$ cat config.mk
export PLATFORM = asap7
export DESIGN_NAME = fifo72_xgmii_arb
export DESIGN_NICKNAME = d
export VERILOG_FILES = /design/src/rtl/fifo72_xgmii_arb.sv
export SDC_FILE = /design/constraint.sdc
export NUM_CORES = 1
export LEC_CHECK = 0
export BUFFER_PORTS_ARGS = -buffer_cell BUFx2_ASAP7_75t_R
export CELL_PAD_IN_SITES_DETAIL_PLACEMENT = 0
export CELL_PAD_IN_SITES_GLOBAL_PLACEMENT = 1
export CORE_MARGIN = 1
export CORE_UTILIZATION = 41
export CORNER = TC
export CTS_CLUSTER_SIZE = 30
export DETAILED_ROUTE_END_ITERATION = 10
export PLACE_DENSITY = 0.83
export SETUP_SLACK_MARGIN = 10.0
export SYNTH_ARGS = -nofsm -noshare
export SYNTH_HDL_FRONTEND = slang
export SYNTH_SLANG_ARGS = --single-unit
export TNS_END_PERCENT = 5
$ cat constraint.sdc
# times in ps, capacitances in fF
create_clock -name xgmii_tx_clk -period 950 [get_ports xgmii_tx_clk]
set_input_delay 95 -clock xgmii_tx_clk [delete_from_list [all_inputs] [get_ports xgmii_tx_clk]]
set_output_delay 95 -clock xgmii_tx_clk [all_outputs]
set_load 5 [all_outputs]
$ cat src/rtl/fifo72_xgmii_arb.sv
// Two-requester XGMII TX arbiter: frame-granular round-robin over FWFT FIFOs,
// underrun abort with flush, fixed post-frame idle gap and non-start purge.
module fifo72_xgmii_arb #(
  parameter logic [3:0] GAP = 4'h1
) (
  input  logic        xgmii_tx_clk,
  input  logic        sys_rst,
  input  logic        tx_en,
  input  logic [71:0] fifo0_dout,
  input  logic [71:0] fifo1_dout,
  input  logic        fifo0_empty,
  input  logic        fifo1_empty,
  output logic        fifo0_rd_en,
  output logic        fifo1_rd_en,
  output logic [71:0] xgmii_txd,
  output logic [1:0]  grant,
  output logic [31:0] frame_cnt,
  output logic [15:0] underrun_cnt,
  output logic [15:0] drop_cnt
);
  localparam logic [71:0] IDLE_W  = 72'hff_07070707_07070707;
  localparam logic [71:0] ABORT_W = 72'hff_07070707_0707fdfe;

  typedef enum logic [1:0] {S_IDLE, S_SEND, S_FLUSH, S_GAP} state_t;
  localparam state_t S_AFTER = (GAP == 4'h0) ? S_IDLE : S_GAP;

  state_t      state_q, state_d;
  logic [71:0] txd_q, txd_d;
  logic [1:0]  grant_q, grant_d;
  logic        last_q, last_d;
  logic [3:0]  gap_q, gap_d;
  logic [31:0] frame_cnt_q, frame_cnt_d;
  logic [15:0] underrun_cnt_q, underrun_cnt_d;
  logic [15:0] drop_cnt_q, drop_cnt_d;

  logic [1:0][71:0] head;
  logic [1:0]       empty, is_start, is_term, ready, rd;
  logic             win;
  logic [1:0]       drops;
  logic [16:0]      drop_sum;

  assign head  = {fifo1_dout, fifo0_dout};
  assign empty = {fifo1_empty, fifo0_empty};

  genvar gi, li;
  generate
    for (gi = 0; gi < 2; gi++) begin : g_req
      logic [7:0] lane_term;
      for (li = 0; li < 8; li++) begin : g_lane
        assign lane_term[li] = head[gi][64+li] && (head[gi][8*li +: 8] == 8'hFD);
      end
      assign is_term[gi]  = |lane_term;
      assign is_start[gi] = head[gi][64] && (head[gi][7:0] == 8'hFB);
      assign ready[gi]    = !empty[gi] && is_start[gi];
    end
  endgenerate

  always_comb begin
    state_d        = state_q;
    txd_d          = IDLE_W;
    grant_d        = grant_q;
    last_d         = last_q;
    gap_d          = gap_q;
    frame_cnt_d    = frame_cnt_q;
    underrun_cnt_d = underrun_cnt_q;
    drop_cnt_d     = drop_cnt_q;
    rd             = 2'b00;
    win            = 1'b0;
    drops          = 2'd0;
    drop_sum       = 17'd0;
    case (state_q)
      S_IDLE: begin
        if (tx_en && (ready != 2'b00)) begin
          // On a tie the requester that did not own the previous frame wins.
          win     = (ready == 2'b11) ? ~last_q : ready[1];
          rd[win] = 1'b1;
          txd_d   = head[win];
          grant_d = win ? 2'b10 : 2'b01;
          last_d  = win;
          state_d = S_SEND;
          if (is_term[win]) begin
            frame_cnt_d = frame_cnt_q + 32'd1;
            grant_d     = 2'b00;
            gap_d       = GAP;
            state_d     = S_AFTER;
          end
        end
        for (int i = 0; i < 2; i++) begin
          if (!empty[i] && !is_start[i]) begin
            rd[i] = 1'b1;
            drops = drops + 2'd1;
          end
        end
        drop_sum   = {1'b0, drop_cnt_q} + {15'd0, drops};
        drop_cnt_d = drop_sum[16] ? 16'hffff : drop_sum[15:0];
      end
      S_SEND: begin
        if (!empty[last_q]) begin
          rd[last_q] = 1'b1;
          txd_d      = head[last_q];
          if (is_term[last_q]) begin
            frame_cnt_d = frame_cnt_q + 32'd1;
            grant_d     = 2'b00;
            gap_d       = GAP;
            state_d     = S_AFTER;
          end
        end else begin
          txd_d = ABORT_W;
          if (underrun_cnt_q != 16'hffff) underrun_cnt_d = underrun_cnt_q + 16'd1;
          state_d = S_FLUSH;
        end
      end
      S_FLUSH: begin
        if (!empty[last_q]) begin
          rd[last_q] = 1'b1;
          if (is_term[last_q]) begin
            grant_d = 2'b00;
            gap_d   = GAP;
            state_d = S_AFTER;
          end
        end
      end
      S_GAP: begin
        if (gap_q <= 4'd1) begin
          gap_d   = 4'd0;
          state_d = S_IDLE;
        end else begin
          gap_d = gap_q - 4'd1;
        end
      end
      default: state_d = S_IDLE;
    endcase
  end

  always_ff @(posedge xgmii_tx_clk or posedge sys_rst) begin
    if (sys_rst) begin
      state_q        <= S_IDLE;
      txd_q          <= IDLE_W;
      grant_q        <= 2'b00;
      last_q         <= 1'b1;
      gap_q          <= 4'h0;
      frame_cnt_q    <= 32'd0;
      underrun_cnt_q <= 16'd0;
      drop_cnt_q     <= 16'd0;
    end else begin
      state_q        <= state_d;
      txd_q          <= txd_d;
      grant_q        <= grant_d;
      last_q         <= last_d;
      gap_q          <= gap_d;
      frame_cnt_q    <= frame_cnt_d;
      underrun_cnt_q <= underrun_cnt_d;
      drop_cnt_q     <= drop_cnt_d;
    end
  end

  // Pops are suppressed while reset is held so the FIFOs are never drained blind.
  assign fifo0_rd_en  = rd[0] & ~sys_rst;
  assign fifo1_rd_en  = rd[1] & ~sys_rst;
  assign xgmii_txd    = txd_q;
  assign grant        = grant_q;
  assign frame_cnt    = frame_cnt_q;
  assign underrun_cnt = underrun_cnt_q;
  assign drop_cnt     = drop_cnt_q;
endmodule

$ cat asap7_excerpts/config.mk
# Excerpt of asap7/config.mk
# A value set with ?= is a default, which the design's own settings replace.
export DONT_USE_CELLS          = *x1p*_ASAP7* *xp*_ASAP7*
export DONT_USE_CELLS          += SDF* ICG*
export PLACE_DENSITY ?= 0.60
export MIN_ROUTING_LAYER       ?= M2
export MIN_CLK_ROUTING_LAYER   ?= M4
export MAX_ROUTING_LAYER       ?= M7
$ cat asap7_excerpts/tech.lef
# Excerpt of asap7/lef/asap7_tech_1x_201209.lef
LAYER M2
  TYPE ROUTING ;
  DIRECTION HORIZONTAL ;
  WIDTH 0.018 ;
  PITCH 0.045 0.036 ;
END M2
LAYER M3
  TYPE ROUTING ;
  DIRECTION VERTICAL ;
  PITCH 0.036 ;
  WIDTH 0.018 ;
END M3
LAYER M4
  TYPE ROUTING ;
  DIRECTION HORIZONTAL ;
  PITCH 0.048 ;
  WIDTH 0.024 ;
END M4
LAYER M5
  TYPE ROUTING ;
  DIRECTION VERTICAL ;
  PITCH 0.048 ;
  WIDTH 0.024 ;
END M5
LAYER M6
  TYPE ROUTING ;
  DIRECTION HORIZONTAL ;
  PITCH 0.064 ;
  WIDTH 0.032 ;
END M6
LAYER M7
  TYPE ROUTING ;
  DIRECTION VERTICAL ;
  PITCH 0.064 ;
  WIDTH 0.032 ;
  TYPE ROUTING ;
  DIRECTION VERTICAL ;
END M7
# Excerpt of asap7/lef/asap7sc7p5t_28_R_1x_220121a.lef
SITE asap7sc7p5t
  CLASS CORE ;
  SIZE 0.054 BY 0.270 ;
END asap7sc7p5t
$ cat asap7_excerpts/setRC.tcl
# Excerpt of asap7/setRC.tcl
# kohm/um and fF/um, for estimates until the routed wires are extracted.
set_layer_rc -layer M2 -resistance 4.62311E-02 -capacitance 1.84542E-01
set_layer_rc -layer M3 -resistance 3.63251E-02 -capacitance 1.53955E-01
set_layer_rc -layer M4 -resistance 2.03083E-02 -capacitance 1.89434E-01
set_layer_rc -layer M5 -resistance 1.93005E-02 -capacitance 1.71593E-01
set_layer_rc -layer M6 -resistance 1.18619E-02 -capacitance 1.76146E-01
set_layer_rc -layer M7 -resistance 1.25311E-02 -capacitance 1.47030E-01
set_wire_rc -signal -resistance 3.23151E-02 -capacitance 1.73323E-01
set_wire_rc -clock -resistance 5.13971E-02 -capacitance 1.44549E-01
$ cat asap7_excerpts/cells.lib
/* Parts of the Liberty data used for synthesis and timing (excerpt, values as in the source).
   Cells: for some kinds of gate, the type with the most total area after synthesis of the first
   run. Some cells of the worst setup path after synthesis of the first run are included. Delay
   tables are given for some arcs of that path. Where several tables fit an arc's edges, the slowest
   sets its delay; tables that set no delay on this path are left out. Further tables are examples,
   with their first few index points only. Units and nominal conditions, the same in each file, are
   given once. Everything else is left out. */
/* asap7/lib/NLDM/asap7sc7p5t_INVBUF_RVT_TT_nldm_220122.lib.gz */
library (asap7sc7p5t_INVBUF_RVT_TT_nldm_211120) {
  delay_model : table_lookup;
  capacitive_load_unit (1,ff);
  leakage_power_unit : "1pW";
  time_unit : "1ps";
  voltage_unit : "1V";
  nom_temperature : 25;
  nom_voltage : 0.7;
  operating_conditions (PVT_0P7V_25C) {
    process : 1;
    temperature : 25;
    voltage : 0.7;
  }
  lu_table_template (delay_template_7x7_x1) {
    variable_1 : input_net_transition;
    variable_2 : total_output_net_capacitance;
  }
  power_lut_template (power_template_7x7_x1) {
    variable_1 : input_transition_time;
    variable_2 : total_output_net_capacitance;
  }
  cell (INVx1_ASAP7_75t_R) {
    area : 0.04374;
    leakage_power () {
      value : 51.1588;
    }
    pin (Y) {
      direction : output;
      function : "!A";
      max_capacitance : 46.08;
      timing () {
        related_pin : "A";
        timing_sense : negative_unate;
        timing_type : combinational;
        cell_rise (delay_template_7x7_x1) {
          index_1 ("5, 10, 20, 40, 80, 160, 320");
          index_2 ("0.72, 1.44, 2.88, 5.76, 11.52, 23.04, 46.08");
          values ( \
            "6.90715, 9.84125, 15.5755, 26.9756, 49.6911, 95.0852, 185.841", \
            "8.69936, 11.6159, 17.3129, 28.738, 51.4415, 96.774, 187.526", \
            "11.5932, 15.2686, 21.1646, 32.4575, 55.0418, 100.506, 191.151", \
            "15.6899, 20.6986, 28.2361, 39.9619, 62.513, 107.798, 198.791", \
            "21.0838, 28.1233, 38.7407, 54.3196, 77.9532, 123.03, 213.516", \
            "28.5652, 38.3047, 53.061, 74.7708, 106.1, 154.007, 243.749", \
            "38.8422, 52.0426, 72.259, 102.852, 146.785, 210.057, 305.864" \
          );
        }
      }
      internal_power () {
        related_pin : "A";
        rise_power (power_template_7x7_x1) {
          index_1 ("5, 10, 20");
          index_2 ("0.72, 1.44");
          values ( \
            "0.121576, 0.124757", \
            "0.116237, 0.119238", \
            "0.114365, 0.116262" \
          );
        }
      }
    }
    pin (A) {
      direction : input;
      capacitance : 0.619928;
    }
  }
}
/* asap7/lib/NLDM/asap7sc7p5t_OA_RVT_TT_nldm_211120.lib.gz */
library (asap7sc7p5t_OA_RVT_TT_nldm_211120) {
  lu_table_template (delay_template_7x7_x1) {
    variable_1 : input_net_transition;
    variable_2 : total_output_net_capacitance;
  }
  cell (OA21x2_ASAP7_75t_R) {
    area : 0.10206;
    pin (Y) {
      direction : output;
      function : "(A1 * B) + (A2 * B)";
      max_capacitance : 92.16;
      timing () {
        related_pin : "B";
        timing_sense : positive_unate;
        timing_type : combinational;
        when : "(A1 * !A2)";
        cell_rise (delay_template_7x7_x1) {
          index_1 ("5, 10, 20, 40, 80, 160, 320");
          index_2 ("1.44, 2.88, 5.76, 11.52, 23.04, 46.08, 92.16");
          values ( \
            "21.7928, 25.4705, 31.8497, 43.6419, 66.6094, 112.272, 203.448", \
            "22.9436, 26.6196, 33.0126, 44.8115, 67.7867, 113.45, 204.626", \
            "25.2324, 28.9025, 35.2839, 47.0827, 70.0692, 115.737, 206.917", \
            "29.2952, 33.0099, 39.4472, 51.2875, 74.2873, 119.955, 211.137", \
            "35.3927, 39.2085, 45.718, 57.6294, 80.7269, 126.425, 217.599", \
            "43.9124, 47.909, 54.5765, 66.5786, 89.7647, 135.739, 226.766", \
            "55.1543, 59.5648, 66.5564, 78.8002, 101.9, 147.681, 239.123" \
          );
        }
      }
    }
    pin (A1) {
      direction : input;
      capacitance : 0.554684;
    }
    pin (A2) {
      direction : input;
      capacitance : 0.584891;
    }
    pin (B) {
      direction : input;
      capacitance : 0.572654;
    }
  }
}
/* asap7/lib/NLDM/asap7sc7p5t_SEQ_RVT_TT_nldm_220123.lib */
library (asap7sc7p5t_SEQ_RVT_TT_nldm_220123) {
  power_lut_template (passive_power_template_7x1) {
    variable_1 : input_transition_time;
  }
  cell (DFFASRHQNx1_ASAP7_75t_R) {
    area : 0.37908;
    leakage_power () {
      value : 288.555;
    }
    pin (QN) {
      direction : output;
      function : "IQN";
      max_capacitance : 46.08;
    }
    pin (CLK) {
      direction : input;
      capacitance : 0.462899;
      internal_power () {
        when : "(!D * !RESETN * !SETN * !QN)";
        rise_power (passive_power_template_7x1) {
          index_1 ("5, 10, 20");
          values ( \
            "0.267014, 0.264108, 0.259228" \
          );
        }
      }
    }
    pin (D) {
      direction : input;
      capacitance : 0.561679;
    }
    pin (RESETN) {
      direction : input;
      capacitance : 0.73979;
    }
    pin (SETN) {
      direction : input;
      capacitance : 1.07945;
    }
    ff (IQN,IQNN) {
      clear : "!SETN";
      clocked_on : "CLK";
      next_state : "!D";
      preset : "!RESETN";
    }
  }
}
/* asap7/lib/NLDM/asap7sc7p5t_SIMPLE_RVT_TT_nldm_211120.lib.gz */
library (asap7sc7p5t_SIMPLE_RVT_TT_nldm_211120) {
  cell (XNOR2x2_ASAP7_75t_R) {
    area : 0.16038;
    leakage_power () {
      value : 236.537;
    }
    pin (Y) {
      direction : output;
      function : "(A * B) + (!A * !B)";
      max_capacitance : 92.16;
    }
    pin (A) {
      direction : input;
      capacitance : 0.972655;
    }
    pin (B) {
      direction : input;
      capacitance : 0.940348;
    }
  }
}
Cells and area after synthesis of the first run, for the excerpt's cell types
{"cell_type": "DFFASRHQNx1", "n": 145, "area_um2": 54.967}
{"cell_type": "INVx1", "n": 181, "area_um2": 7.917}
{"cell_type": "XNOR2x2", "n": 31, "area_um2": 4.972}
{"cell_type": "OA21x2", "n": 37, "area_um2": 3.776}
{"cell_type": "other types (38)", "n": 403, "area_um2": 43.361}
{"cell_type": "all cells", "n": 797, "area_um2": 114.992}

Slew, load and delay along the worst setup path after synthesis of the first run
Ideal clock, no wire load.
{"block": "synth_path_start", "kind": "input to output", "input_arrival_ps": 95.0}
{"cell_type": "INVx1", "pins": "A to Y", "edges": "fall to rise", "input_slew_ps": 0.0, "output_load_fF": 118.98, "cell_delay_ps": 471.3}
{"cell_type": "OA21x2", "pins": "B to Y", "edges": "rise to rise", "input_slew_ps": 1036.0, "output_load_fF": 5.00, "cell_delay_ps": 117.9}
{"block": "synth_capture", "t_arrival_ps": 684.3, "required_ps": 855.0, "slack_ps": 170.7}

==> impl_metrics.tcl, run 1 <==
set metrics [dict create \
    run_status "complete, no violations" \
    hold_viol_final 0 \
    finalWirelength_mm 2.96 \
    critPathLaunchType "register" \
    synth_warnings 1 \
    clockRootBuffer "BUFx4_ASAP7_75t_R" \
    drt-pass1-iter-count 4 \
    worst_setup_path_end_kind "output pin" \
    tritoncts_clock_tree "done" \
    grt_first_pass_wirelength_mm 4.47 \
    max_cap_viol_count 0 \
    cells_along_the_critical_path "INVx1 > AO211x2 > AND3x1 > OA21x2 > BUFx2" \
    fin_tns_setup_ps 0 \
    final_antenna_net_count 0 \
    async_reset_ff_share_pct 100 \
    sum_of_overflow_across_all_layers_after_global_routing 0 \
    cts_buffers 17 \
    grt.total_usage_pct 10.2 \
    nets 1372 \
    post_cts_resize_count 0 \
    dp_area_sq_um 144 \
    yosys.cell_types.count 42 \
    timing.max_slew.rel_slack_pct 18.9 \
    synth_simple_gate_area_share_pct 16.6 \
    quantity_of_hold_fixing_buffers_added_after_cts 0 \
    final-instance-count-excl-fill 1357 \
    period_minus_slack_ps 638 \
    initial_drc_count 235 \
    timing.final.max_slew_violations 0 \
    clock-sinks 145 \
    cp_max_fo 29 \
    dp_hpwl_mm 2.39 \
    synthesis.area_sq_um 115 \
    detail_route.drc_violations 0 \
    die_area_sq_um 351 \
    cpMaxStageDelayCell "DFFASRHQNx1_ASAP7_75t_R" \
    final_std_cell_area_no_fill_sq_um 148 \
    final.setup_skew_ps 6.15 \
    vias_in_the_first_global_route 8550 \
    clk_path_buf_depth 2 \
    grt_start_max_net_pins 59 \
    synth-seq-area-share_pct 47.8 \
    hold_class "primary input to async pin" \
    place.port_buffers 288 \
    crit_path_dat_ps 543 \
    signed_area_change_from_the_synthesized_netlist_to_the_final_layout_pct 29.0 \
    crit_type "register to output pin" \
    h-tree-depth 4 \
    synth_compound_gate_area_share_pct 20.7 \
    synthMostInstantiatedCell "INVx1_ASAP7_75t_R" \
    die_width_um 18.7 \
    yosys.area_share.xor_xnor_pct 5.54 \
    power_density_normalized_to_cell_area_mw_per_mm2 2730 \
    rows 61 \
    dominantRegCellSynth "DFFASRHQNx1_ASAP7_75t_R" \
    post_synthesis_area_per_instance_sq_um 0.144 \
    dr_total_vias 9017 \
    fillers 1541 \
    antenna_cells 0 \
    max-vdd-ir-drop_v 0.00131 \
    report.final.setup_viol 0 \
    highest_cell_delay_on_the_worst_timing_path_ps 141 \
    ios 289 \
    yosys_register_bits 145 \
    layout_cell_share_with_drive_strength_beyond_1_pct 41.1 \
    gp_congestion 0.587 \
    synth_comb_area_leader "compound AO/OA/AOI/OAI gates" \
    placed_cells 1325 \
    area_contributors_post_synth "DFFASRHQNx1_ASAP7_75t_R 48%, INVx1_ASAP7_75t_R 6.9%, XNOR2x2_ASAP7_75t_R 4.3%, AO22x1_ASAP7_75t_R 4.0%, OA21x2_ASAP7_75t_R 3.3%" \
    detail_route.vias_per_cell 6.64 \
    worst-slew-pin-transition_ps 260 \
    start_util_pct 41.8 \
    adder_cell_share_of_the_synthesized_area_pct 0.292 \
    cts_clk_pin_slew_worst_paths_ps 16 \
    yosys.area.top_type "DFFASRHQNx1_ASAP7_75t_R" \
    dieHeight_um 18.7 \
    final_cycle_utilization_of_the_critical_path_pct 67.2 \
    grt_setup_unrepaired "false" \
    design.core.area_sq_um 275 \
    synth_top_cells_by_count "181 x INVx1_ASAP7_75t_R, 145 x DFFASRHQNx1_ASAP7_75t_R, 40 x AO21x1_ASAP7_75t_R, 37 x OA21x2_ASAP7_75t_R, 36 x AND2x2_ASAP7_75t_R" \
    clkLatencyLatePin_ps 85 \
    power.static_leakage_nw 122 \
    postCtsSetupRepairBufs 0 \
    synth.top_cell.area_share_pct 47.8 \
    max_clk_rate_mhz 1570 \
    crit_required_ps 855 \
    synth_cells 797 \
    wire_per_inst_um 2.18 \
]
==> cell usage in the layout, fill, tap and decap left out, types with 4 or more instances in the layout <==
| cell | count |
|---|---|
| OA211x2_ASAP7_75t_R | 25 |
| AOI21x1_ASAP7_75t_R | 14 |
| AND4x2_ASAP7_75t_R | 6 |
| AND2x2_ASAP7_75t_R | 36 |
| NAND2x1_ASAP7_75t_R | 22 |
| OR4x1_ASAP7_75t_R | 10 |
| AND4x1_ASAP7_75t_R | 18 |
| AO21x1_ASAP7_75t_R | 40 |
| AO22x1_ASAP7_75t_R | 35 |
| AOI22x1_ASAP7_75t_R | 6 |
| NOR2x1_ASAP7_75t_R | 17 |
| AND3x1_ASAP7_75t_R | 11 |
| OA22x2_ASAP7_75t_R | 21 |
| XNOR2x2_ASAP7_75t_R | 31 |
| BUFx10_ASAP7_75t_R | 17 |
| INVx3_ASAP7_75t_R | 4 |
| OR5x1_ASAP7_75t_R | 8 |
| INVx4_ASAP7_75t_R | 4 |
| OR3x1_ASAP7_75t_R | 24 |
| BUFx2_ASAP7_75t_R | 291 |
| TIEHIx1_ASAP7_75t_R | 145 |
| INVx1_ASAP7_75t_R | 180 |
| OR2x2_ASAP7_75t_R | 20 |
| OR4x2_ASAP7_75t_R | 4 |
| AND5x1_ASAP7_75t_R | 16 |
| XNOR2x1_ASAP7_75t_R | 8 |
| DFFASRHQNx1_ASAP7_75t_R | 145 |
| OA21x2_ASAP7_75t_R | 37 |
| OAI21x1_ASAP7_75t_R | 19 |
==> sequential cells by signal, summed over array words and instances (netlist names) <==
| name | count |
|---|---|
| drop_cnt | 16 |
| frame_cnt | 32 |
| gap_q | 4 |
| grant | 2 |
| last_q | 1 |
| state_q | 2 |
| underrun_cnt | 16 |
| xgmii_txd | 72 |
==> worst max-delay path: cells and delay by family, from the launching register on <==
kind,cells,cell delay [ps]
buffers and inverters,2,154
flip-flops,1,141
AO/OA/AOI/OAI,2,111
AND/OR/NAND/NOR,1,44
==> final timing paths <==
path	from	endpoint	slack (ps)	depth (start not counted)
max	last_q	fifo0_rd_en	312	5
min	sys_rst	drop_cnt[14]	27	2
max reg2reg	last_q	xgmii_txd[51]	339	5
min reg2reg	gap_q[3]	gap_q[3]	57	1
max in group asynchronous	sys_rst	xgmii_txd[1]	617	4
min in group xgmii_tx_clk	fifo1_dout[43]	xgmii_txd[43]	28	2
==> power by group <==
part           total [W]  internal [W]  switching (W)
sequential      0.000160      0.000146      0.0000141
clock           0.000163     0.0000867      0.0000762
combinational  0.0000812     0.0000356      0.0000456
total           0.000405      0.000269       0.000136
==> through the flow <==
stage	hold slack (ps)	total power [W]	worst slack (ps)	utilization, %
6_report	27.2	0.000405	312	54.0
2_1_floorplan	55.2	0.000218	171	-
5_1_grt	22.9	0.000417	293	54.0
3_5_place_dp	57.7	0.000245	355	52.3
4_1_cts	25.8	0.000407	315	54.0
3_3_place_gp	57.2	0.000245	364	52.3
==> cell type report <==
class	instances	area [sq um]	area share (%)
Inverter	181	7.96	5.36
Multi-Input combinational cell	442	49.6	33.4
Clock inverter	11	0.991	0.668
Tap cell	122	3.56	2.40
Sequential cell	145	55.0	37.0
Timing Repair Buffer	290	21.2	14.3
Tie cell	145	6.34	4.27
Clock buffer	21	3.79	2.55
==> logic make-up after synthesis <==
kind of cell,count (synthesis)
adder cells (fa/ha/maj),2
AND/OR/NAND/NOR,197
buffers and inverters,209
AO/OA/AOI/OAI,204
other,1
flip-flops,145
XOR/XNOR,39
==> layer usage <==
| layer | global-route usage, % | wire length, um | up-vias |
|---|---|---|---|
| M1 | - | - | 3373 |
| M2 | 20.2 | 959 | 4833 |
| M3 | 20.1 | 1390 | 673 |
| M4 | 7.55 | 491 | 138 |
| M5 | 2.71 | 118 | 0 |
| M6 | 0 | 0 | 0 |
| M7 | 0 | 0 | - |
(Power assumes the default switching activity.)
==> inputs of run 2 (changes only) <==
--- a/config.mk
+++ b/config.mk
@@ -9,11 +9,11 @@
 export CELL_PAD_IN_SITES_DETAIL_PLACEMENT = 0
 export CELL_PAD_IN_SITES_GLOBAL_PLACEMENT = 1
 export CORE_MARGIN = 1
-export CORE_UTILIZATION = 41
+export CORE_UTILIZATION = 37
 export CORNER = TC
 export CTS_CLUSTER_SIZE = 30
 export DETAILED_ROUTE_END_ITERATION = 10
-export PLACE_DENSITY = 0.83
+export PLACE_DENSITY = 0.8
 export SETUP_SLACK_MARGIN = 10.0
 export SYNTH_ARGS = -nofsm -noshare
 export SYNTH_HDL_FRONTEND = slang
==> constraint.sdc (replaced) <==
# times in ps, capacitances in fF
create_clock -name xgmii_tx_clk -period 510 [get_ports xgmii_tx_clk]
set_input_delay 51 -clock xgmii_tx_clk [delete_from_list [all_inputs] [get_ports xgmii_tx_clk]]
set_output_delay 51 -clock xgmii_tx_clk [all_outputs]
set_load 5 [all_outputs]
==> run 2 against run 1 <==
Non-clock buffer count rose by 135. Largest power group is now sequential cells. Die area rose by 9.6%. Power rose by 89%. Clock power rose by 84%. Clock skew fell by 0.51 ps.
==> impl_metrics.tcl, run 2 (synthesis gave the netlist of run 1 again) <==
set metrics [dict create \
    dr_total_vias 9815 \
    nets 1507 \
    ios 289 \
    final_cycle_utilization_of_the_critical_path_pct 90.8 \
    cts_buffers 17 \
    clkLatencyLatePin_ps 85 \
    layout_commonest_cell "BUFx2_ASAP7_75t_R" \
    detail_route.vias_per_cell 6.56 \
    period_minus_slack_ps 463 \
    signed_area_change_from_the_synthesized_netlist_to_the_final_layout_pct 37.8 \
    grt_first_pass_wirelength_mm 4.78 \
    tritoncts_clock_tree "done" \
    hold_viol_final 0 \
    final_antenna_net_count 0 \
    final.setup_skew_ps 5.64 \
    postCtsSetupRepairBufs 0 \
    share_comb_of_total_power_pct 21.4 \
    critical_path.top_delay_family "simple AND/OR/NAND/NOR gates" \
    die_width_um 19.6 \
    max_clk_rate_mhz 2160 \
    crit_path_dat_ps 412 \
    report.final.setup_viol 0 \
    clk_path_buf_depth 2 \
    power.static_leakage_nw 136 \
    crit_type "register to output pin" \
    vias_in_the_first_global_route 9028 \
    place.port_buffers 288 \
    critical_path.most_common_cell "NOR2x1_ASAP7_75t_R" \
    grt_most_used_layer "M2" \
    dieHeight_um 19.6 \
    clockRootBuffer "BUFx4_ASAP7_75t_R" \
    layout_cell_share_with_drive_strength_beyond_1_pct 46.9 \
    timing.final.max_slew_violations 0 \
    h-tree-depth 4 \
    cp_max_fo 15 \
    worst_setup_path_end_kind "output pin" \
    crit_required_ps 459 \
    finalWirelength_mm 3.18 \
    initial_drc_count 186 \
    detail_route.drc_violations 0 \
    dp_area_sq_um 144 \
    power.share.switching_pct 34.0 \
    dp_hpwl_mm 2.45 \
    antenna_cells 0 \
    grt.m4_usage_pct 4.09 \
    final-instance-count-excl-fill 1497 \
    cells_along_the_critical_path "INVx1 > AND2x2 > NOR2x1 > OR3x1 > OA21x2 > NOR2x1 > BUFx2" \
    wire_per_inst_um 2.13 \
    timing.max_slew.rel_slack_pct 38.6 \
    pwr-share-seq_pct 39.4 \
    cpMaxStageDelayCell "DFFASRHQNx1_ASAP7_75t_R" \
    m3_usage_pct 18.2 \
    worst-slew-pin-transition_ps 196 \
    max_reg_flops 72 \
    hold_class "primary input to register" \
    mostFrequentLayoutCells "418 x BUFx2_ASAP7_75t_R, 180 x INVx1_ASAP7_75t_R, 145 x DFFASRHQNx1_ASAP7_75t_R, 145 x TIEHIx1_ASAP7_75t_R, 40 x AO21x1_ASAP7_75t_R" \
    power_frac_clock_pct 39.2 \
    grt_start_max_net_pins 67 \
    critPathLaunchType "register" \
    max_cap_viol_count 0 \
    rows 64 \
    grt_setup_unrepaired "false" \
    sum_of_overflow_across_all_layers_after_global_routing 0 \
    highest_cell_delay_on_the_worst_timing_path_ps 92 \
    clock-sinks 145 \
    run_status "complete, no violations" \
    drt-pass1-iter-count 3 \
    intPower_w 0.000505 \
    cts_clk_pin_slew_worst_paths_ps 16 \
    placed_cells 1338 \
    fin_tns_setup_ps 0 \
    m2_capacity_usage_during_global_routing_pct 22.1 \
    max-vdd-ir-drop_v 0.00203 \
    start_util_pct 37.9 \
    final_std_cell_area_no_fill_sq_um 158 \
    die_area_sq_um 385 \
    p_total_w 0.000765 \
    design.core.area_sq_um 303 \
    netSwitchingPower_w 0.000260 \
    finalHoldWorstSlack_ps 5.41 \
    path_buf_inv 2 \
    gp_congestion 0.597 \
    grt.total_usage_pct 9.89 \
    post_cts_resize_count 0 \
    quantity_of_hold_fixing_buffers_added_after_cts 111 \
    power_density_normalized_to_cell_area_mw_per_mm2 4820 \
]
-- run 2: cell types whose count changed in the layout (fill, tap and decap cells not counted) --
cell                previous run  this run
BUFx3_ASAP7_75t_R              2         8
BUFx10_ASAP7_75t_R            17        16
BUFx8_ASAP7_75t_R              0         1
BUFx6f_ASAP7_75t_R             0         1
BUFx2_ASAP7_75t_R            291       418
INVx5_ASAP7_75t_R              2         3
INVx3_ASAP7_75t_R              4         3
-- run 2: power groups by stage --
stage / registers, W / clock network [W] / logic (W)
2_1_floorplan: 0.000301 / 0 / 0.000104
5_1_grt: 0.000302 / 0.000315 / 0.000172
4_1_cts: 0.000301 / 0.000304 / 0.000161
3_5_place_dp: 0.000306 / 0 / 0.000154
3_3_place_gp: 0.000306 / 0 / 0.000153
6_report: 0.000301 / 0.000300 / 0.000164
-- run 2: path summary, 6_finish.rpt --
check	cells past startpoint	endpoint	slack, ps	startpoint
worst min-delay path	3	xgmii_txd[62]	5	fifo0_dout[62]
worst max-delay path	7	fifo1_rd_en	47	state_q[0]
worst max register to register	7	xgmii_txd[23]	99	last_q
min in group asynchronous	3	frame_cnt[27]	16	sys_rst
worst min register to register	1	frame_cnt[24]	57	frame_cnt[24]
max in group asynchronous	4	xgmii_txd[34]	333	sys_rst
-- run 2: final cells by class --
cell class,count,area (sq um)
timing repair buffer,425,31.2
clock buffer,20,3.69
multi-input combinational,442,49.6
clock inverter,11,1.02
tie,145,6.34
tap,128,3.73
inverter,181,7.96
sequential,145,55.0
fill,1669,145
-- run 2: per-stage QoR --
| stage | setup slack, ps | util [%] |
|---|---|---|
| finish | 46.8 | 52.3 |
| global placement | 38.2 | 47.6 |
| global route | 26.9 | 52.3 |
| detailed placement | 33.2 | 47.6 |
| CTS | 44.1 | 51.9 |
| floorplan | 59.4 | - |
-- run 2: routing by layer --
layer | part of all wire (%) | vias up | wire length, um
M1 | - | 3642 | -
M2 | 37 | 5296 | 1190
M3 | 45 | 682 | 1420
M4 | 11 | 195 | 349
M5 | 7.1 | 0 | 226
M6 | 0 | 0 | 0
M7 | 0 | - | 0
-- run 2: worst reg2reg max path, delay by kind of cell (launching register included) --
kind,cells,stage delay (ps)
AO/OA/AOI/OAI,3,162
buffers and inverters,3,122
flip-flops,1,61
AND/OR/NAND/NOR,1,48
==> inputs of run 3 (changes only) <==
--- a/config.mk
+++ b/config.mk
@@ -9,11 +9,11 @@
 export CELL_PAD_IN_SITES_DETAIL_PLACEMENT = 0
 export CELL_PAD_IN_SITES_GLOBAL_PLACEMENT = 1
 export CORE_MARGIN = 1
-export CORE_UTILIZATION = 37
+export CORE_UTILIZATION = 44
 export CORNER = TC
 export CTS_CLUSTER_SIZE = 30
 export DETAILED_ROUTE_END_ITERATION = 10
-export PLACE_DENSITY = 0.8
+export PLACE_DENSITY = 0.88
 export SETUP_SLACK_MARGIN = 10.0
 export SYNTH_ARGS = -nofsm -noshare
 export SYNTH_HDL_FRONTEND = slang
==> constraint.sdc (replaced) <==
# times in ps, capacitances in fF
create_clock -name xgmii_tx_clk -period 580 [get_ports xgmii_tx_clk]
set_input_delay 58 -clock xgmii_tx_clk [delete_from_list [all_inputs] [get_ports xgmii_tx_clk]]
set_output_delay 58 -clock xgmii_tx_clk [all_outputs]
set_load 5 [all_outputs]
==> run 3 against run 2 <==
First-iteration DRC count increased by 21%. Final cell count decreased by 2.1%. Largest cell class unchanged. Die area decreased by 14%. Combinational power decreased by 14%. Sequential power decreased by 12%. Design area decreased by 0.85%. The run now ends with max-slew violations unresolved. Register-to-register slack got worse by 3 ps.
==> impl_metrics.tcl, run 3 (synthesis gave the netlist of run 1 again) <==
set metrics [dict create \
    run_status "finished, violations left" \
    violations "max-slew violations" \
    report.final.setup_viol 0 \
    power.static_leakage_nw 134 \
    clk_path_buf_depth 2 \
    antenna_cells 0 \
    max_reg_flops 72 \
    crit_type "register to register" \
    dp_hpwl_mm 2.34 \
    grt_first_pass_wirelength_mm 4.66 \
    place.port_buffers 288 \
    intPower_w 0.000443 \
    hold_class "primary input to register" \
    cp_max_fo 36 \
    cp-startpoint "last_q" \
    detail_route.vias_per_cell 6.67 \
    wirelength_m2_mm 1.03 \
    cts_clk_pin_slew_worst_paths_ps 19 \
    m4RoutedLength_um 482 \
    timing.rr.end "xgmii_txd[51]" \
    timing.hold.worst.start "fifo0_dout[19]" \
    netSwitchingPower_w 0.000233 \
    ios 289 \
    timing.max_slew.rel_slack_pct -82.0 \
    grt.total_usage_pct 11.1 \
    power.share.switching_pct 34.4 \
    vias_in_the_first_global_route 9259 \
    period_minus_slack_ps 484 \
    p_total_w 0.000676 \
    highest_cell_delay_on_the_worst_timing_path_ps 89 \
    clock-sinks 145 \
    final.setup_skew_ps 6.14 \
    max_clk_rate_mhz 2070 \
    max_cap_viol_count 0 \
    timing.final.max_slew_violations 96 \
    h-tree-depth 4 \
    worst_hold_path.num_cells 3 \
    power_density_normalized_to_cell_area_mw_per_mm2 4300 \
    final_cycle_utilization_of_the_critical_path_pct 83.4 \
    placed_cells 1322 \
    nets 1485 \
    max-vdd-ir-drop_v 0.00197 \
    worst-slew-pin-transition_ps 583 \
    design.core.area_sq_um 256 \
    wire_per_inst_um 2.09 \
    share_comb_of_total_power_pct 20.9 \
    finalHoldWorstSlack_ps 9.33 \
    critPathLaunchType "register" \
    timing.reg2reg.worst_path_depth 6 \
    tritoncts_clock_tree "done" \
    grt_start_max_net_pins 132 \
    clockRootBuffer "BUFx4_ASAP7_75t_R" \
    holdPathEnd "xgmii_txd[19]" \
    fillers 1417 \
    sum_of_overflow_across_all_layers_after_global_routing 0 \
    power_frac_clock_pct 40.1 \
    hold_viol_final 0 \
    dr_total_vias 9774 \
    start_util_pct 44.9 \
    path_buf_inv 2 \
    critical_path.top_delay_family "compound AO/OA/AOI/OAI gates" \
    final-instance-count-excl-fill 1466 \
    regArea_sq_um 55.0 \
    fin_tns_setup_ps 0 \
    rows 59 \
    drt-pass1-iter-count 4 \
    crit_required_ps 658 \
    cpMaxStageDelayCell "OAI21x1_ASAP7_75t_R" \
    final_antenna_net_count 0 \
    worst_setup_path_end_kind "register" \
    r2r_start "last_q" \
    grt_setup_unrepaired "false" \
    layout_commonest_cell "BUFx2_ASAP7_75t_R" \
    die_area_sq_um 330 \
    layout_cell_share_with_drive_strength_beyond_1_pct 46.1 \
    cts_buffers 17 \
    m3_wirelength_mm 1.38 \
    detail_route.drc_violations 0 \
    mostFrequentLayoutCells "401 x BUFx2_ASAP7_75t_R, 180 x INVx1_ASAP7_75t_R, 145 x DFFASRHQNx1_ASAP7_75t_R, 145 x TIEHIx1_ASAP7_75t_R, 40 x AO21x1_ASAP7_75t_R" \
    gp_congestion 0.582 \
    multiInputGateArea_sq_um 49.6 \
    die_width_um 18.2 \
    finalWirelength_mm 3.07 \
    pwr-share-seq_pct 39.0 \
    crit_path_dat_ps 562 \
    clkLatencyLatePin_ps 86 \
    dieHeight_um 18.2 \
    cells_along_the_critical_path "INVx1 > AOI211x1 > NAND2x1 > OAI21x1 > AO22x1 > BUFx2" \
    signed_area_change_from_the_synthesized_netlist_to_the_final_layout_pct 36.7 \
    initial_drc_count 225 \
    ff2ff_setup_slack_ps 96 \
]
==> run 3: cell count changes in the layout (fill, tap and decap cells not counted), sizes merged <==
cell | previous run | this run
CKINVDC | 0 | 2
BUF | 445 | 422
==> run 3: how the worst max path moves through the flow <==
stage                    endpoint  slack (ps)  cells after the start
finish              xgmii_txd[51]          96                      6
global route        xgmii_txd[51]          80                      6
CTS                   fifo1_rd_en         104                      7
detailed placement    drop_cnt[3]          87                     12
global placement      drop_cnt[0]          88                     12
floorplan             drop_cnt[0]         122                     13
==> run 3: routing by layer <==
metal	up-vias	GRT usage [%]	part of all wire [%]
M1	3602	-	-
M2	5182	23.8	33
M3	798	20.9	45
M4	186	6.62	16
M5	6	3.92	5.8
M6	0	0	0
M7	-	0	0
==> run 3: worst reg2reg max path, stage delays in order (launching register included) <==
cell                     delay (ps)
DFFASRHQNx1_ASAP7_75t_R          61
INVx1_ASAP7_75t_R                76
AOI211x1_ASAP7_75t_R             88
NAND2x1_ASAP7_75t_R              61
OAI21x1_ASAP7_75t_R              90
AO22x1_ASAP7_75t_R               81
BUFx2_ASAP7_75t_R                21
==> run 3: repair_timing <==
action                                 CTS  global route
setup buffers                            0             0
hold buffers                           112             0
endpoints found under the hold margin   69             0
gates resized for setup                  0             0
==> run 3: final cells by class <==
cell class              instances  share of cell area [%]
well taps                     118                    2.19
clock inverters                13                    1.07
clock buffers                  19                    2.30
repair buffers                403                    18.8
multi-input cells             442                    31.6
inverters                     181                    5.07
flip-flops and latches        145                    35.0
tie cells                     145                    4.04
==> run 3: power groups by stage <==
| stage | clock network [W] | registers, W | logic, W |
|---|---|---|---|
| after floorplan | 0 | 0.000265 | 0.0000913 |
| after global placement | 0 | 0.000269 | 0.000134 |
| after detailed placement | 0 | 0.000269 | 0.000135 |
| after CTS | 0.000274 | 0.000264 | 0.000142 |
| after global routing | 0.000283 | 0.000265 | 0.000148 |
| final | 0.000271 | 0.000264 | 0.000141 |
==> run 3: metrics by stage <==
step	utilization, %	setup slack, ps	cell area [sq um]
after floorplan	-	122	121
after global placement	56.1	87.5	144
after detailed placement	56.1	86.7	144
after CTS	61.3	104	157
after global routing	61.3	79.7	157
final	61.3	96.0	157
